This design was run with a modified .lib file in place of the original IHP SG13G2 PDK's. Gate delays, capacitances and power were changed (see the excerpt below), so these are not the results of the original IHP SG13G2. The PDK's .lef, .gds and wire RC files are unchanged.

`src/rtl/ex_muldiv_unit.sv`:
```
// RV32M execute unit: single-cycle-issue 33x33 multiplier and
// radix-2 restoring divider, one operation in flight at a time.
module ex_muldiv_unit #(
    parameter int XLEN      = 32,
    parameter int DIV_ITERS = 32
) (
    input  logic            clk,
    input  logic            rst,
    input  logic            in_valid_i,
    output logic            in_ready_o,
    input  logic [2:0]      funct3_i,
    input  logic [XLEN-1:0] rs1_data_i,
    input  logic [XLEN-1:0] rs2_data_i,
    input  logic [4:0]      rd_addr_i,
    input  logic            flush_i,
    output logic            busy_o,
    output logic            out_valid_o,
    output logic [XLEN-1:0] result_o,
    output logic [4:0]      out_rd_addr_o
);

    typedef enum logic [1:0] {
        S_IDLE,
        S_MUL,
        S_DIV,
        S_DONE
    } state_t;

    state_t      r_state;
    state_t      w_next;

    logic [1:0]  r_f3;
    logic [4:0]  r_rd;
    logic [32:0] r_a;
    logic [32:0] r_b;
    logic [31:0] r_quot;
    logic [31:0] r_rem;
    logic [31:0] r_dvs;
    logic [4:0]  r_cnt;
    logic        r_neg_q;
    logic        r_neg_r;
    logic [31:0] r_result;
    logic [4:0]  r_out_rd;

    logic        w_accept;
    logic        w_sgn;
    logic        w_div0;
    logic        w_ovf;
    logic        w_special;
    logic        w_a_neg;
    logic        w_b_neg;
    logic [31:0] w_a_mag;
    logic [31:0] w_b_mag;
    logic [31:0] w_spec_res;
    logic        w_a_sx;
    logic        w_b_sx;
    logic [63:0] w_ax;
    logic [63:0] w_bx;
    logic [63:0] w_prod;
    logic [31:0] w_mul_res;
    logic [32:0] w_shift;
    logic        w_ge;
    logic [31:0] w_sub;
    logic [31:0] w_rem_nx;
    logic [31:0] w_q_fin;
    logic [31:0] w_div_res;
    logic        w_div_last;

    assign in_ready_o  = (r_state == S_IDLE) && !rst && !flush_i;
    assign w_accept    = in_valid_i && in_ready_o;
    assign busy_o      = (r_state != S_IDLE);
    assign out_valid_o = (r_state == S_DONE) && !flush_i && !rst;
    assign result_o      = r_result;
    assign out_rd_addr_o = r_out_rd;

    // Divide operand preparation and the two architecturally defined corner cases
    assign w_sgn     = ~funct3_i[0];
    assign w_div0    = (rs2_data_i == 32'h0);
    assign w_ovf     = w_sgn && (rs1_data_i == 32'h8000_0000)
                       && (rs2_data_i == 32'hFFFF_FFFF);
    assign w_special = w_div0 || w_ovf;
    assign w_a_neg   = w_sgn && rs1_data_i[31];
    assign w_b_neg   = w_sgn && rs2_data_i[31];
    assign w_a_mag   = w_a_neg ? (32'h0 - rs1_data_i) : rs1_data_i;
    assign w_b_mag   = w_b_neg ? (32'h0 - rs2_data_i) : rs2_data_i;

    // Divide-by-zero beats overflow; REM variants select the remainder form
    always_comb begin
        w_spec_res = 32'h0;
        if (w_div0) begin
            w_spec_res = funct3_i[1] ? rs1_data_i : 32'hFFFF_FFFF;
        end else begin
            w_spec_res = funct3_i[1] ? 32'h0 : 32'h8000_0000;
        end
    end

    // Multiplier: operands carried as 33-bit values so one signed multiply covers all four ops
    assign w_a_sx    = (funct3_i == 3'b001) || (funct3_i == 3'b010);
    assign w_b_sx    = (funct3_i == 3'b001);
    assign w_ax      = {{31{r_a[32]}}, r_a};
    assign w_bx      = {{31{r_b[32]}}, r_b};
    assign w_prod    = w_ax * w_bx;
    assign w_mul_res = (r_f3 == 2'b00) ? w_prod[31:0] : w_prod[63:32];

    // One restoring step: shift in next dividend bit, subtract if it fits
    assign w_shift    = {r_rem, r_quot[31]};
    assign w_ge       = (w_shift >= {1'b0, r_dvs});
    assign w_sub      = w_shift[31:0] - r_dvs;
    assign w_rem_nx   = w_ge ? w_sub : w_shift[31:0];
    assign w_q_fin    = {r_quot[30:0], w_ge};
    assign w_div_last = (r_cnt == 5'(DIV_ITERS - 1));

    // Sign fix-up of the final quotient/remainder
    always_comb begin
        w_div_res = 32'h0;
        if (r_f3[1]) begin
            w_div_res = r_neg_r ? (32'h0 - w_rem_nx) : w_rem_nx;
        end else begin
            w_div_res = r_neg_q ? (32'h0 - w_q_fin) : w_q_fin;
        end
    end

    // State register
    always_ff @(posedge clk) begin
        if (rst) begin
            r_state <= S_IDLE;
        end else begin
            r_state <= w_next;
        end
    end

    // Next-state logic; flush returns to IDLE from anywhere
    always_comb begin
        w_next = r_state;
        if (flush_i) begin
            w_next = S_IDLE;
        end else begin
            unique case (r_state)
                S_IDLE: begin
                    if (w_accept) begin
                        if (!funct3_i[2]) begin
                            w_next = S_MUL;
                        end else if (w_special) begin
                            w_next = S_DONE;
                        end else begin
                            w_next = S_DIV;
                        end
                    end
                end
                S_MUL:  w_next = S_DONE;
                S_DIV:  w_next = w_div_last ? S_DONE : S_DIV;
                S_DONE: w_next = S_IDLE;
                default: w_next = S_IDLE;
            endcase
        end
    end

    // Datapath: latch on accept, iterate, capture result on entry to DONE
    always_ff @(posedge clk) begin
        if (rst) begin
            r_f3     <= 2'b0;
            r_rd     <= 5'b0;
            r_a      <= 33'b0;
            r_b      <= 33'b0;
            r_quot   <= 32'b0;
            r_rem    <= 32'b0;
            r_dvs    <= 32'b0;
            r_cnt    <= 5'b0;
            r_neg_q  <= 1'b0;
            r_neg_r  <= 1'b0;
            r_result <= 32'b0;
            r_out_rd <= 5'b0;
        end else begin
            if (w_accept) begin
                r_f3    <= funct3_i[1:0];
                r_rd    <= rd_addr_i;
                r_a     <= {w_a_sx & rs1_data_i[31], rs1_data_i};
                r_b     <= {w_b_sx & rs2_data_i[31], rs2_data_i};
                r_quot  <= w_a_mag;
                r_dvs   <= w_b_mag;
                r_rem   <= 32'b0;
                r_cnt   <= 5'b0;
                r_neg_q <= w_a_neg ^ w_b_neg;
                r_neg_r <= w_a_neg;
                if (funct3_i[2] && w_special) begin
                    r_result <= w_spec_res;
                    r_out_rd <= rd_addr_i;
                end
            end
            if (r_state == S_MUL && !flush_i) begin
                r_result <= w_mul_res;
                r_out_rd <= r_rd;
            end
            if (r_state == S_DIV) begin
                r_quot <= w_q_fin;
                r_rem  <= w_rem_nx;
                r_cnt  <= r_cnt + 5'd1;
                if (w_div_last && !flush_i) begin
                    r_result <= w_div_res;
                    r_out_rd <= r_rd;
                end
            end
        end
    end

endmodule

```
`config.mk`:
```
export PLATFORM = ihp-sg13g2
export DESIGN_NAME = ex_muldiv_unit
export DESIGN_NICKNAME = d
export VERILOG_FILES = /design/src/rtl/ex_muldiv_unit.sv
export SDC_FILE = /design/constraint.sdc
export NUM_CORES = 2
export LEC_CHECK = 0
export ABC_AREA = 1
export BUFFER_PORTS_ARGS = -buffer_cell sg13g2_buf_4
export CAP_MARGIN = 0
export CORE_ASPECT_RATIO = 1.1
export CORE_MARGIN = 20
export CORE_UTILIZATION = 50
export DETAILED_ROUTE_END_ITERATION = 8
export LIB_FILES = /design/modified/sg13g2_stdcell_typ_1p20V_25C.lib
export PLACE_DENSITY = 0.69
export SYNTH_ARGS = -nofsm -noshare
export SYNTH_HDL_FRONTEND = slang
export SYNTH_SLANG_ARGS = --single-unit
```
`constraint.sdc`:
```
create_clock -name clk -period 15.7 [get_ports clk]
set_input_delay 1.57 -clock clk [delete_from_list [all_inputs] [get_ports clk]]
set_output_delay 1.57 -clock clk [all_outputs]
set_load 0.005 [all_outputs]
```
`ihp-sg13g2_excerpts/config.mk`:
```
# From ihp-sg13g2/config.mk (excerpt)
# A value set with ?= is a default, which the design's own settings replace.
export DONT_USE_CELLS += \
sg13g2_lgcp_1 \
sg13g2_sighold \
sg13g2_slgcp_1 \
sg13g2_dfrbp_2
export IO_PLACER_V ?= Metal2
export IO_PLACER_H ?= Metal3
export CORE_MARGIN ?= 17.5
export PLACE_DENSITY ?= 0.65
export MIN_ROUTING_LAYER    ?= Metal2
export MAX_ROUTING_LAYER    ?= Metal5
```
`ihp-sg13g2_excerpts/tech.lef`:
```
# From ihp-sg13g2/lef/sg13g2_tech.lef (excerpt)
LAYER Metal1
  TYPE ROUTING ;
  DIRECTION HORIZONTAL ;
  PITCH 0.42 ;
  WIDTH 0.16 ;
END Metal1
LAYER Metal2
  TYPE ROUTING ;
  DIRECTION VERTICAL ;
  PITCH 0.48 ;
  WIDTH 0.20 ;
END Metal2
LAYER Metal3
  TYPE ROUTING ;
  DIRECTION HORIZONTAL ;
  PITCH 0.42 ;
  WIDTH 0.20 ;
END Metal3
LAYER Metal4
  TYPE ROUTING ;
  DIRECTION VERTICAL ;
  PITCH 0.48 ;
  WIDTH 0.20 ;
END Metal4
LAYER Metal5
  TYPE ROUTING ;
  DIRECTION HORIZONTAL ;
  PITCH 0.42 ;
  WIDTH 0.20 ;
END Metal5
# From ihp-sg13g2/lef/sg13g2_stdcell.lef (excerpt)
SITE CoreSite
  CLASS CORE ;
  SIZE 0.48 BY 3.78 ;
END CoreSite
```
`ihp-sg13g2_excerpts/setRC.tcl`:
```
# From ihp-sg13g2/setRC.tcl (excerpt)
# Resistance in kohm and capacitance in pF, per um of wire. Final timing uses extracted values instead.
set_layer_rc -layer Metal2 -resistance 2.53519E-03 -capacitance 1.69121E-04
set_layer_rc -layer Metal3 -resistance 1.54329E-03 -capacitance 1.82832E-04
set_layer_rc -layer Metal4 -resistance 6.31424E-04 -capacitance 1.66454E-04
set_layer_rc -layer Metal5 -resistance 6.84051E-04 -capacitance 8.57431E-05
set_wire_rc -signal -resistance 2.07259E-03 -capacitance 1.73072E-04
set_wire_rc -clock -resistance 2.48603E-03 -capacitance 1.44812E-04
```
`ihp-sg13g2_excerpts/modified/cells.lib`:
```
/* Modified .lib (not the original IHP SG13G2 values) */
/* Excerpt of the modified library that the flow read. Cells: for some kinds of gate, the type with
   the most instances after synthesis. Some cells of the worst setup path after layout are included.
   Delay tables are given for some arcs of that path, cut to the rows and columns near its slews and
   loads. Further tables are examples, with their first few index points only. Everything else is
   left out. */
/* /design/modified/sg13g2_stdcell_typ_1p20V_25C.lib (modified) */
library (sg13g2_stdcell_typ_1p20V_25C) {
  delay_model : table_lookup;
  capacitive_load_unit (1,pf);
  leakage_power_unit : "1pW";
  time_unit : "1ns";
  voltage_unit : "1V";
  nom_voltage : 1.2;
  power_lut_template (POWER_7x7ds1) {
    variable_1 : input_transition_time;
    variable_2 : total_output_net_capacitance;
  }
  lu_table_template (TIMING_DELAY_7x7ds1) {
    variable_1 : input_net_transition;
    variable_2 : total_output_net_capacitance;
  }
  cell (sg13g2_a21oi_1) {
    area : 9.072;
    cell_leakage_power : 212.927;
    pin (Y) {
      direction : "output";
      function : "!((A1*A2)+B1)";
    }
    pin (A1) {
      direction : "input";
      capacitance : 0.00418935;
      rise_capacitance : 0.00415043;
      fall_capacitance : 0.00422827;
    }
    pin (A2) {
      direction : "input";
      capacitance : 0.00423879;
      rise_capacitance : 0.00430319;
      fall_capacitance : 0.00417439;
    }
    pin (B1) {
      direction : "input";
      capacitance : 0.00400082;
      rise_capacitance : 0.00409883;
      fall_capacitance : 0.00390283;
    }
  }
  cell (sg13g2_a21oi_2) {
    area : 14.5152;
    pin (Y) {
      direction : "output";
      function : "!((A1*A2)+B1)";
      timing () {
        related_pin : "A1";
        timing_sense : negative_unate;
        timing_type : combinational;
        cell_rise (TIMING_DELAY_7x7ds1) {
          index_1 ("0.0186, 0.0966, 0.174");
          index_2 ("0.001, 0.0468");
          values ( \
            "0.0465312, 0.194587", \
            "0.0733547, 0.229873", \
            "0.0874612, 0.259443" \
          );
        }
      }
    }
    pin (A1) {
      direction : "input";
      capacitance : 0.00808013;
      rise_capacitance : 0.00800377;
      fall_capacitance : 0.00815646;
    }
    pin (A2) {
      direction : "input";
      capacitance : 0.00845159;
      rise_capacitance : 0.00857819;
      fall_capacitance : 0.00832499;
    }
    pin (B1) {
      direction : "input";
      capacitance : 0.00783975;
      rise_capacitance : 0.00803649;
      fall_capacitance : 0.007643;
    }
  }
  cell (sg13g2_and2_1) {
    area : 9.072;
    cell_leakage_power : 254.579;
    pin (X) {
      direction : "output";
      function : "(A*B)";
      timing () {
        related_pin : "A";
        timing_sense : positive_unate;
        timing_type : combinational;
        cell_rise (TIMING_DELAY_7x7ds1) {
          index_1 ("0.0186, 0.0966");
          index_2 ("0.001, 0.0234");
          values ( \
            "0.102761, 0.209377", \
            "0.152655, 0.26078" \
          );
        }
      }
    }
    pin (A) {
      direction : "input";
      capacitance : 0.00261884;
      rise_capacitance : 0.0026207;
      fall_capacitance : 0.00261696;
    }
    pin (B) {
      direction : "input";
      capacitance : 0.0026122;
      rise_capacitance : 0.00266718;
      fall_capacitance : 0.00255722;
    }
  }
  cell (sg13g2_buf_1) {
    area : 7.2576;
    cell_leakage_power : 229.459;
    pin (X) {
      direction : "output";
      function : "A";
      timing () {
        related_pin : "A";
        timing_sense : positive_unate;
        timing_type : combinational;
        cell_rise (TIMING_DELAY_7x7ds1) {
          index_1 ("0.0966, 0.174, 0.3294, 0.6408");
          index_2 ("0.0234, 0.039, 0.0648");
          values ( \
            "0.147736, 0.190946, 0.262043", \
            "0.169071, 0.2122, 0.283416", \
            "0.200677, 0.243724, 0.314619", \
            "0.246518, 0.289196, 0.360001" \
          );
        }
      }
    }
    pin (A) {
      direction : "input";
      capacitance : 0.00269343;
      rise_capacitance : 0.00272835;
      fall_capacitance : 0.00265852;
    }
  }
  cell (sg13g2_dfrbpq_1) {
    area : 48.9888;
    cell_leakage_power : 1373.29;
    pin (Q) {
      direction : "output";
      function : "IQ";
      timing () {
        related_pin : "CLK";
        timing_sense : non_unate;
        timing_type : rising_edge;
        cell_rise (TIMING_DELAY_7x7ds1) {
          index_1 ("0.0186, 0.0966, 0.174");
          index_2 ("0.0234, 0.039, 0.0648");
          values ( \
            "0.268083, 0.320495, 0.407458", \
            "0.314239, 0.366792, 0.453322", \
            "0.345152, 0.397692, 0.484208" \
          );
        }
      }
    }
    pin (CLK) {
      direction : "input";
      capacitance : 0.00360058;
      rise_capacitance : 0.00386016;
      fall_capacitance : 0.00329775;
    }
    pin (D) {
      direction : "input";
      capacitance : 0.00184551;
      rise_capacitance : 0.00183239;
      fall_capacitance : 0.00185864;
    }
    pin (RESET_B) {
      direction : "input";
      capacitance : 0.00661266;
      rise_capacitance : 0.00662557;
      fall_capacitance : 0.00660189;
    }
    ff (IQ,IQN) {
      clear : "RESET_B'";
      clocked_on : "CLK";
      next_state : "D";
    }
  }
  cell (sg13g2_inv_1) {
    area : 5.4432;
    cell_leakage_power : 80.6441;
    pin (Y) {
      direction : "output";
      function : "!(A)";
      timing () {
        related_pin : "A";
        timing_sense : negative_unate;
        timing_type : combinational;
        cell_rise (TIMING_DELAY_7x7ds1) {
          index_1 ("0.0186, 0.0966, 0.174, 0.3294");
          index_2 ("0.001, 0.0234");
          values ( \
            "0.0238551, 0.0984804", \
            "0.0462067, 0.14776", \
            "0.0573728, 0.186795", \
            "0.071282, 0.247181" \
          );
        }
      }
      internal_power () {
        related_pin : "A";
        rise_power (POWER_7x7ds1) {
          index_1 ("0.0186, 0.0966");
          index_2 ("0.001, 0.0234");
          values ( \
            "0.0019587, 0.00251876", \
            "0.00195812, 0.002207" \
          );
        }
      }
    }
    pin (A) {
      direction : "input";
      capacitance : 0.0029248;
      rise_capacitance : 0.00297758;
      fall_capacitance : 0.00287202;
    }
  }
  cell (sg13g2_mux2_1) {
    area : 18.144;
    cell_leakage_power : 475.434;
    pin (X) {
      direction : "output";
      function : "(!S*A0)+(S*A1)";
      timing () {
        related_pin : "A0";
        timing_sense : positive_unate;
        timing_type : combinational;
        cell_rise (TIMING_DELAY_7x7ds1) {
          index_1 ("0.0186, 0.0966");
          index_2 ("0.001, 0.0234, 0.039");
          values ( \
            "0.107312, 0.203237, 0.263532", \
            "0.155551, 0.251927, 0.312353" \
          );
        }
      }
    }
    pin (A0) {
      direction : "input";
      capacitance : 0.00425424;
      rise_capacitance : 0.00431921;
      fall_capacitance : 0.00418926;
    }
    pin (A1) {
      direction : "input";
      capacitance : 0.00441345;
      rise_capacitance : 0.00447816;
      fall_capacitance : 0.00434875;
    }
    pin (S) {
      direction : "input";
      capacitance : 0.00772697;
      rise_capacitance : 0.00779778;
      fall_capacitance : 0.00765617;
    }
  }
  cell (sg13g2_nand2_1) {
    area : 7.2576;
    cell_leakage_power : 171.428;
    pin (Y) {
      direction : "output";
      function : "!(A*B)";
      internal_power () {
        related_pin : "B";
        rise_power (POWER_7x7ds1) {
          index_1 ("0.0186, 0.0966");
          index_2 ("0.001, 0.0234");
          values ( \
            "0.00255114, 0.0027441", \
            "0.00235163, 0.00256606" \
          );
        }
      }
    }
    pin (A) {
      direction : "input";
      capacitance : 0.00331882;
      rise_capacitance : 0.00336679;
      fall_capacitance : 0.00327085;
    }
    pin (B) {
      direction : "input";
      capacitance : 0.00342484;
      rise_capacitance : 0.00356043;
      fall_capacitance : 0.00328923;
    }
  }
  cell (sg13g2_nand2_2) {
    area : 10.8864;
    pin (Y) {
      direction : "output";
      function : "!(A*B)";
      timing () {
        related_pin : "A";
        timing_sense : negative_unate;
        timing_type : combinational;
        cell_rise (TIMING_DELAY_7x7ds1) {
          index_1 ("0.0186, 0.0966");
          index_2 ("0.001, 0.0468");
          values ( \
            "0.021467, 0.0910278", \
            "0.0409205, 0.13582" \
          );
        }
      }
    }
    pin (A) {
      direction : "input";
      capacitance : 0.00643036;
      rise_capacitance : 0.00653685;
      fall_capacitance : 0.00632388;
    }
    pin (B) {
      direction : "input";
      capacitance : 0.0065701;
      rise_capacitance : 0.00684516;
      fall_capacitance : 0.00629504;
    }
  }
  cell (sg13g2_nor2b_1) {
    area : 9.072;
    cell_leakage_power : 187.572;
    pin (Y) {
      direction : "output";
      function : "!(A+!B_N)";
      timing () {
        related_pin : "A";
        timing_sense : negative_unate;
        timing_type : combinational;
        cell_rise (TIMING_DELAY_7x7ds1) {
          index_1 ("0.0186, 0.0966, 0.174");
          index_2 ("0.001, 0.0234, 0.039");
          values ( \
            "0.0628732, 0.299197, 0.459696", \
            "0.103692, 0.361981, 0.522685", \
            "0.125697, 0.421508, 0.584746" \
          );
        }
      }
    }
    pin (A) {
      direction : "input";
      capacitance : 0.00324506;
      rise_capacitance : 0.00332709;
      fall_capacitance : 0.00316303;
    }
    pin (B_N) {
      direction : "input";
      capacitance : 0.00251518;
      rise_capacitance : 0.0025487;
      fall_capacitance : 0.00248167;
    }
  }
  cell (sg13g2_o21ai_1) {
    area : 9.072;
    cell_leakage_power : 169.698;
    pin (Y) {
      direction : "output";
      function : "!((A1+A2)*B1)";
      timing () {
        related_pin : "A1";
        timing_sense : negative_unate;
        timing_type : combinational;
        cell_rise (TIMING_DELAY_7x7ds1) {
          index_1 ("0.0186, 0.0966");
          index_2 ("0.001, 0.0234, 0.039");
          values ( \
            "0.078873, 0.26388, 0.390561", \
            "0.112511, 0.302118, 0.429133" \
          );
        }
      }
    }
    pin (A1) {
      direction : "input";
      capacitance : 0.0043493;
      rise_capacitance : 0.00446879;
      fall_capacitance : 0.00422981;
    }
    pin (A2) {
      direction : "input";
      capacitance : 0.00430937;
      rise_capacitance : 0.00455053;
      fall_capacitance : 0.00406822;
    }
    pin (B1) {
      direction : "input";
      capacitance : 0.00414042;
      rise_capacitance : 0.00425651;
      fall_capacitance : 0.00402434;
    }
  }
  cell (sg13g2_or2_1) {
    area : 9.072;
    cell_leakage_power : 242.428;
    pin (X) {
      direction : "output";
      function : "(A+B)";
      timing () {
        related_pin : "A";
        timing_sense : positive_unate;
        timing_type : combinational;
        cell_rise (TIMING_DELAY_7x7ds1) {
          index_1 ("0.0186, 0.0966");
          index_2 ("0.001, 0.0234");
          values ( \
            "0.0738404, 0.160267", \
            "0.122525, 0.209637" \
          );
        }
      }
    }
    pin (A) {
      direction : "input";
      capacitance : 0.00377719;
      rise_capacitance : 0.00376273;
      fall_capacitance : 0.00379163;
    }
    pin (B) {
      direction : "input";
      capacitance : 0.00351459;
      rise_capacitance : 0.00359391;
      fall_capacitance : 0.00343526;
    }
  }
  cell (sg13g2_tiehi) {
    area : 7.2576;
    cell_leakage_power : 109.164;
    pin (L_HI) {
      direction : "output";
      function : "1";
    }
  }
  cell (sg13g2_xnor2_1) {
    area : 14.5152;
    cell_leakage_power : 315.523;
    pin (Y) {
      direction : "output";
      function : "!(A^B)";
      timing () {
        related_pin : "A";
        timing_sense : non_unate;
        timing_type : combinational;
        cell_rise (TIMING_DELAY_7x7ds1) {
          index_1 ("0.0186, 0.0966, 0.174");
          index_2 ("0.001, 0.0234");
          values ( \
            "0.0641874, 0.21997", \
            "0.0966866, 0.257928", \
            "0.116876, 0.290713" \
          );
        }
      }
      internal_power () {
        related_pin : "B";
        rise_power (POWER_7x7ds1) {
          index_1 ("0.0186, 0.0966");
          index_2 ("0.001, 0.0234");
          values ( \
            "0.0120115, 0.0119616", \
            "0.0115024, 0.0117404" \
          );
        }
      }
    }
    pin (A) {
      direction : "input";
      capacitance : 0.0084889;
      rise_capacitance : 0.00853902;
      fall_capacitance : 0.00843879;
    }
    pin (B) {
      direction : "input";
      capacitance : 0.00768335;
      rise_capacitance : 0.00771551;
      fall_capacitance : 0.00765119;
    }
  }
}
```
The following results are with the modified .lib, not the original.
# --- Word-level counts from Yosys, hierarchy flattened ---
# Cells that the tools add are included.
word_totals:
  reg_bits: 215
  input_bits: 76
  elab_cells: 87
  output_inout_bits: 40
op_classes:
  n_lt_le_gt_ge: 1
  reduce_logical: 22
  n_bitwise: 4
  n_mul: 1
  addsub: 6
  mux: 31
  n_eq_ne: 9
ops:
  columns: ["operator", "count"]
  rows:
  - ["$mux 32", 19]
  - ["$sub 1x32->32 const A", 4]
  - ["$eq 32x32->1 const B", 2]
  - ["$mul 33x33->64", 1]
  - ["$mux 5", 7]
  - ["$ge 33x32->1", 1]
  - ["$logic_not 32->1", 1]
  - ["$sub 32x32->32", 1]
  - ["$logic_and 1x1->1", 12]
  - ["$pmux 2 s4", 1]
  - ["$add 5x1->5 const B", 1]
  - ["$eq 5x5->1 const B", 1]
  - ["$eq 2x2->1 const B", 2]
  - ["$logic_not 2->1", 2]
  - ["$mux 2", 2]
  - ["$reduce_bool 2->1", 2]
  - ["$eq 3x1->1 const B", 1]
  - ["$eq 3x2->1 const B", 1]
  - ["$and 1x1->1", 2]
  - ["$eq 2x1->1 const B", 1]
  - ["$logic_not 1->1", 2]
  - ["$logic_or 1x1->1", 2]
  - ["$mux 1", 2]
  - ["$ne 2x2->1 const B", 1]
  - ["3 further kinds", 3]

# --- Logic depth before layout (Yosys ltp) ---
logic_depth:
  word_depth: 10
  depth_mapped: 82
  depth_no_buf: 79

# --- Worst setup path after synthesis ---
# Ideal clock, no wire load.
synth_timing:
  kind: "input to register"
  start: "input port rs1_data_i[1]"
  end: "register r_result[25], in the netlist result_o[25]"
  stages: 70
  arrival_time_ns: 5.908
  t_required_ns: 15.554
  setup_time_ns: 0.146
  n_path_buf: 3
  slack_ns: 9.645
  cell_sequence: "buf_1 -> inv_1 -> nand3_1 -> inv_1 -> nand2_1 -> inv_1 -> nand2_1 -> inv_1 -> nand2_1 -> inv_1 -> nand2_1 -> inv_1 -> nand2_1 -> inv_1 -> nand2_1 -> inv_1 -> nand2_1 -> inv_1 -> (+34 left out) -> nand2_1 -> inv_1 -> nand2_1 -> inv_1 -> nand2_1 -> inv_1 -> nand3_1 -> inv_1 -> nand4_1 -> nand2_1 -> nand3_1 -> buf_2 -> inv_1 -> buf_1 -> nand3_1 -> a21o_1 -> nor2b_1 -> and2_1"
synth_between:
  elab_chain_len: 10
synth_rtl:
  columns: ["element", "line", "source"]
  rows:
  - ["from (decl)", "12", "input logic [XLEN-1:0] rs1_data_i,"]
  - ["$eq 32x32->1 (*)", "79", "assign w_ovf = w_sgn && (rs1_data_i == 32'h8000_0000)"]
  - ["$logic_and 1x1->1 (*)", "79", null]
  - ["$logic_and 1x1->1 (*)", "80", "&& (rs2_data_i == 32'hFFFF_FFFF);"]
  - ["$logic_or 1x1->1 (*)", "81", "assign w_special = w_div0 || w_ovf;"]
  - ["$logic_and 1x1->1 (*)", "185", "if (funct3_i[2] && w_special) begin"]
  - ["$mux 32 (*)", "185", null]
  - ["$mux 32 (*)", "174", "if (w_accept) begin"]
  - ["$mux 32 (*)", "190", "if (r_state == S_MUL && !flush_i) begin"]
  - ["$mux 32", "198", "if (w_div_last && !flush_i) begin"]
  - ["$mux 32 (*)", "194", "if (r_state == S_DIV) begin"]
  - ["to (signal assigned)", "186", "r_result <= w_spec_res;"]
  - ["to (signal assigned)", "191", "r_result <= w_mul_res;"]
  - ["to (signal assigned)", "199", "r_result <= w_div_res;"]
  - ["to (decl)", "42", "logic [31:0] r_result;"]
# Mark *: on every way between the ends. The rest lies on a longest branch, timed or not.
# A chain may end at the register's enable or synchronous reset.

# --- Worst setup path in the final report ---
layout_timing:
  start: "register r_a[2]"
  end: "register r_result[31], in the netlist result_o[31]"
layout_between:
  elab_chain_len: 5
layout_rtl:
  columns: ["element", "line", "source"]
  rows:
  - ["from (decl)", "34", "logic [32:0] r_a;"]
  - ["from (signal assigned)", "177", "r_a <= {w_a_sx & rs1_data_i[31], rs1_data_i};"]
  - ["$mul 33x33->64 (*)", "102", "assign w_prod = w_ax * w_bx;"]
  - ["$mux 32 (*)", "103", "assign w_mul_res = (r_f3 == 2'b00) ? w_prod[31:0] : w_prod[63:32];"]
  - ["$mux 32 (*)", "190", null]
  - ["$mux 32", "198", null]
  - ["$mux 32 (*)", "194", null]
# Marked as above.

# --- The excerpt's cells in the synthesized netlist ---
synth_cell_usage:
  columns: ["cell", "count", "total_area_um2"]
  rows:
  - ["nand2_1", 3009, 21838.1]
  - ["inv_1", 2281, 12415.9]
  - ["xnor2_1", 1167, 16939.2]
  - ["a21oi_1", 799, 7248.5]
  - ["nor2b_1", 590, 5352.5]
  - ["o21ai_1", 513, 4653.9]
  - ["nand2_2", 319, 3472.8]
  - ["and2_1", 300, 2721.6]
  - ["buf_1", 241, 1749.1]
  - ["dfrbpq_1", 214, 10483.6]
  - ["a21oi_2", 35, 508.0]
  - ["or2_1", 12, 108.9]
  - ["mux2_1", 1, 18.1]
  - ["tiehi", 1, 7.3]
  - ["other types (28)", 2924, 33213.5]
  - ["total", 12406, 120731.1]

# --- Cell delays on the worst setup path of the routed design ---
# Loads are pin plus wire capacitance. Wire resistance can move a delay away from a plain table lookup.
layout_path_start:
  kind: "register to register"
  launch_clock_arrival_ns: 0.2727
layout_path_arcs:
  columns: ["cell", "pins", "edges", "wire_delay_in_ns", "input_slew_ns", "fanout", "load_pF", "arc_delay_ns", "t_out_ns"]
  rows:
  - ["dfrbpq_1", "CLK -> Q", "rise -> rise", 0.0000, 0.0285, 4, 0.0493, 0.3603, 0.6330]
  - ["buf_1", "A -> X", "rise -> rise", 0.0003, 0.2470, 6, 0.0283, 0.1973, 0.8306]
  - ["buf_1", "A -> X", "rise -> rise", 0.0003, 0.1212, 6, 0.0476, 0.2203, 1.0512]
  - ["buf_1", "A -> X", "rise -> rise", 0.0024, 0.1968, 8, 0.0567, 0.2638, 1.3174]
  - ["buf_1", "A -> X", "rise -> rise", 0.0036, 0.2332, 6, 0.0468, 0.2445, 1.5655]
  - ["buf_1", "A -> X", "rise -> rise", 0.0020, 0.1940, 8, 0.0467, 0.2367, 1.8042]
  - ["nand2_1", "B -> Y", "rise -> fall", 0.0015, 0.1936, 3, 0.0132, 0.1522, 1.9580]
  - ["inv_1", "A -> Y", "fall -> rise", 0.0001, 0.1220, 2, 0.0138, 0.1130, 2.0710]
  - ["nand2_2", "A -> Y", "rise -> fall", 0.0001, 0.0940, 3, 0.0112, 0.0786, 2.1497]
  - ["nand4_1", "A -> Y", "fall -> rise", 0.0001, 0.0585, 2, 0.0061, 0.0596, 2.2093]
  - ["and2_1", "A -> X", "rise -> rise", 0.0000, 0.0795, 2, 0.0137, 0.2026, 2.4119]
  - ["xnor2_1", "A -> Y", "rise -> rise", 0.0001, 0.1041, 2, 0.0154, 0.2026, 2.6146]
  - ["(+33 left out)", null, null, null, null, null, null, null, null]
  - ["nand2_2", "A -> Y", "rise -> fall", 0.0001, 0.0416, 3, 0.0162, 0.0727, 7.2341]
  - ["nand2_2", "A -> Y", "fall -> rise", 0.0001, 0.0707, 2, 0.0117, 0.0547, 7.2889]
  - ["nand2_2", "A -> Y", "rise -> fall", 0.0001, 0.0439, 2, 0.0106, 0.0600, 7.3489]
  - ["nand2_2", "A -> Y", "fall -> rise", 0.0001, 0.0706, 2, 0.0111, 0.0534, 7.4024]
  - ["nand2_2", "A -> Y", "rise -> fall", 0.0000, 0.0427, 2, 0.0116, 0.0619, 7.4644]
  - ["nand2_2", "A -> Y", "fall -> rise", 0.0001, 0.0538, 2, 0.0129, 0.0512, 7.5156]
  - ["nand2_2", "A -> Y", "rise -> fall", 0.0001, 0.0429, 2, 0.0113, 0.0612, 7.5769]
  - ["nand2_2", "A -> Y", "fall -> rise", 0.0001, 0.0548, 2, 0.0124, 0.0506, 7.6277]
  - ["nand2_2", "A -> Y", "rise -> fall", 0.0001, 0.0421, 1, 0.0081, 0.0532, 7.6810]
  - ["nand2_2", "A -> Y", "fall -> rise", 0.0001, 0.0473, 1, 0.0040, 0.0338, 7.7148]
  - ["nand3_1", "A -> Y", "rise -> fall", 0.0000, 0.0610, 1, 0.0120, 0.1339, 7.8488]
  - ["a21oi_2", "A1 -> Y", "fall -> rise", 0.0002, 0.1352, 1, 0.0036, 0.0898, 7.9388]
layout_capture:
  arrival_time_ns: 7.9389
  t_required_ns: 15.8224
  slack_ns: 7.8836

The following results are with the modified .lib, not the original.
==> impl_metrics.ini <==
[status]
status = completed

[placement]
place_hpwl_um = 270000
place.gp.congestion = 0.531
port_buffers = 115
dp.cells = 12700

[timing]
rsz0062_at_grt = false
max_freq_mhz = 128
maxSlewViolCount = 0
relSlewSlack = 0.542
drv_fanout = 0
fin_skew_ns = 0.0170
min_period_over_period = 0.498
hold_viol_final = 0
worst_pin_slew_ns = 1.15
setup_viol = 0
period_needed_ns = 7.82
setup_tns_ns = 0

[clock_tree]
cts_resized = 0
clkSlewWorstSetupHoldPaths_ns = 0.03
insertion_delay_ns = 0.28
postCtsHoldBufs = 0
postCtsSetupBuffers = 0
h-tree-depth = 2
clock_sinks = 214
cts_buffer_depth = 3
cts-root-buf = buf_16
cts_tree = done
cts_buffers = 32

[final_layout]
seq_area_um2 = 10500
fin_nets = 12800
multi_input_area_um2 = 88600
diodes = 0
synthToLayoutAreaGrowth_pct = 0.279
stdcell_count = 12700
nFillCells = 15400
final_layout_size_suffix_gt1_frac = 0.0557

[routing]
detail-route-antenna-nets = 0
drt_iter0_markers = 5065
dr.pass1.iters = 5
vias = 74600
post_drt_wl_per_cell_um = 24.3
drt-total-wl_um = 309000
viasPerCell = 5.86
drc = 0

[global_routing]
grt_pass1_vias = 67800
antenna_found_initial = 1
grt_overflow = 0
grt_pass1_wl_um = 463000
grt_max_degree = 9
grtUsageTotal = 0.137

[worst_setup_path]
cp_data_arrival_time_ns = 7.94
critical_path_class = reg -> reg
critPathSlowestCell = dfrbpq_1
start_kind = register
path_max_fanout = 8
cp.required_ns = 15.82
critPathCaptureType = register
path_common_cell = nand2_2
critPathMaxStageDelay_ns = 0.36

[synth]
yosys.area.top_type = nand2_1
syn_area_per_cell_um2 = 9.73
syn_area_um2 = 121000
synth_top_cell_area_share = 0.181
synthFlopType = dfrbpq_1
synth_cell_types = 42
synth.area.mux_share = 0.000150
synth_comb_area_leader = simple AND/OR/NAND/NOR gates
synth_compound_area_frac = 0.131
ys_warn_count = 1
syn_inst = 12400
yosys.area_share.simple = 0.407
synthTopCellsByArea = nand2_1, xnor2_1, inv_1
yosys_register_bits = 214
synth-seq-area-share = 0.0868
synth_xor_area_frac = 0.196

[run]
drv_cap = 0

[die]
die-area_um2 = 282000
fp.dieH_um = 555
die_w_um = 509
floorplan.initialDensity = 0.506
io_pins = 116
num_rows = 135
tap_cells = 0
coreArea_um2 = 239000

[pwr]
power.leakage_nw = 14300
vdd_drop_max_mv = 1.98
power_density_nw_per_um2 = 20.9
power_w = 0.00253

[hold_path]
hold_class = reg -> reg
## cell families after synthesis
group | after synthesis
other | 1
AOI/OAI and AO/OA | 1627
buffers and inverters | 2971
and+or+nand+nor | 5962
DFF | 214
muxes | 1
xor gates and xnor gates | 1630
## cell usage in the layout (no fill, tap or decap), types with 7 or more instances in the layout
| cell | n |
|---|---|
| or2_1 | 12 |
| inv_2 | 106 |
| and3_1 | 17 |
| inv_1 | 2281 |
| nand3_1 | 809 |
| a21o_1 | 154 |
| buf_4 | 115 |
| buf_16 | 33 |
| inv_4 | 30 |
| nand2_1 | 3009 |
| tiehi | 214 |
| nand2b_2 | 20 |
| and2_2 | 7 |
| a22oi_1 | 119 |
| xor2_1 | 463 |
| a21oi_1 | 799 |
| nor2_1 | 382 |
| and2_1 | 300 |
| nor2_2 | 25 |
| nor3_1 | 10 |
| o21ai_1 | 513 |
| nor2b_1 | 590 |
| xnor2_1 | 1167 |
| nand2_2 | 319 |
| nand2b_1 | 281 |
| a21oi_2 | 35 |
| buf_1 | 498 |
| dfrbpq_1 | 214 |
| nand4_1 | 107 |
| nand3b_1 | 56 |
## power by group
part	internal, W	switching, W
Combinational	0.000374	0.000586
Clock	0.000307	0.000224
Sequential	0.00101	0.0000194
Total	0.00169	0.000829
## through the flow
step	hold slack, ns	utilization	instance area, um2	setup slack [ns]
after floorplan	0.352	-	122000	9.65
after global placement	0.365	0.501	120000	8.16
after detailed placement	0.368	0.501	120000	8.02
after CTS	0.379	0.507	121000	7.98
after global routing	0.396	0.507	121000	7.22
final	0.380	0.507	121000	7.88
## worst max-delay path: cells and delay by family, from the launching register on
kind / cells / cell delay (ns)
AND/OR/NAND/NOR: 34 / 2.52
flip-flops: 1 / 0.36
buffers and inverters: 7 / 1.31
XOR/XNOR: 11 / 2.67
AO/OA/AOI/OAI: 4 / 0.72
## registers in the layout, summed over array words and instances, names as in the netlist
signal,count
out_rd_addr_o,5
r_a,33
r_b,33
r_cnt,5
r_dvs,31
r_f3,2
r_neg_q,1
r_neg_r,1
r_quot,32
r_rd,5
r_rem,32
r_state,2
result_o,32
## per-layer routing
layer   share of wire  global-route usage  wire length (um)  up-vias
Metal1              -                   -                 -    38000
Metal2           0.47               0.326            145000    33100
Metal3           0.43               0.216            133000     3400
Metal4          0.096              0.0128             29500       74
Metal5         0.0053             0.00209              1650        -
## synth_stat cells (20+ instances only)
| cell | count |
|---|---|
| nand2_1 | 3009 |
| inv_1 | 2281 |
| xnor2_1 | 1167 |
| nand3_1 | 809 |
| a21oi_1 | 799 |
| nor2b_1 | 590 |
| o21ai_1 | 513 |
| xor2_1 | 463 |
| nor2_1 | 382 |
| nand2_2 | 319 |
| and2_1 | 300 |
| nand2b_1 | 281 |
| buf_1 | 241 |
| dfrbpq_1 | 214 |
| a21o_1 | 154 |
| buf_2 | 131 |
| a22oi_1 | 119 |
| nand4_1 | 107 |
| inv_2 | 105 |
| buf_16 | 66 |
| buf_4 | 61 |
| nand3b_1 | 56 |
| buf_8 | 50 |
| a21oi_2 | 35 |
| inv_4 | 30 |
| nor2_2 | 25 |
| nand2b_2 | 20 |
## layout make-up
class | instances | share of cell area
Multi-Input combinational cell | 9220 | 0.732
Inverter | 2422 | 0.112
Sequential cell | 214 | 0.0866
Timing Repair Buffer | 613 | 0.0436
Tie cell | 214 | 0.0128
Clock buffer | 33 | 0.0124
Clock inverter | 1 | 0.0000599
## worst paths after layout
path	slack [ns]	depth (start not counted)	end	start
min reg2reg	0.38	2	r_rem[31]	r_rem[31]
min	0.38	2	r_rem[31]	r_rem[31]
max reg2reg	7.88	56	result_o[31]	r_a[2]
max	7.88	56	result_o[31]	r_a[2]
(Power assumes the default switching activity.)
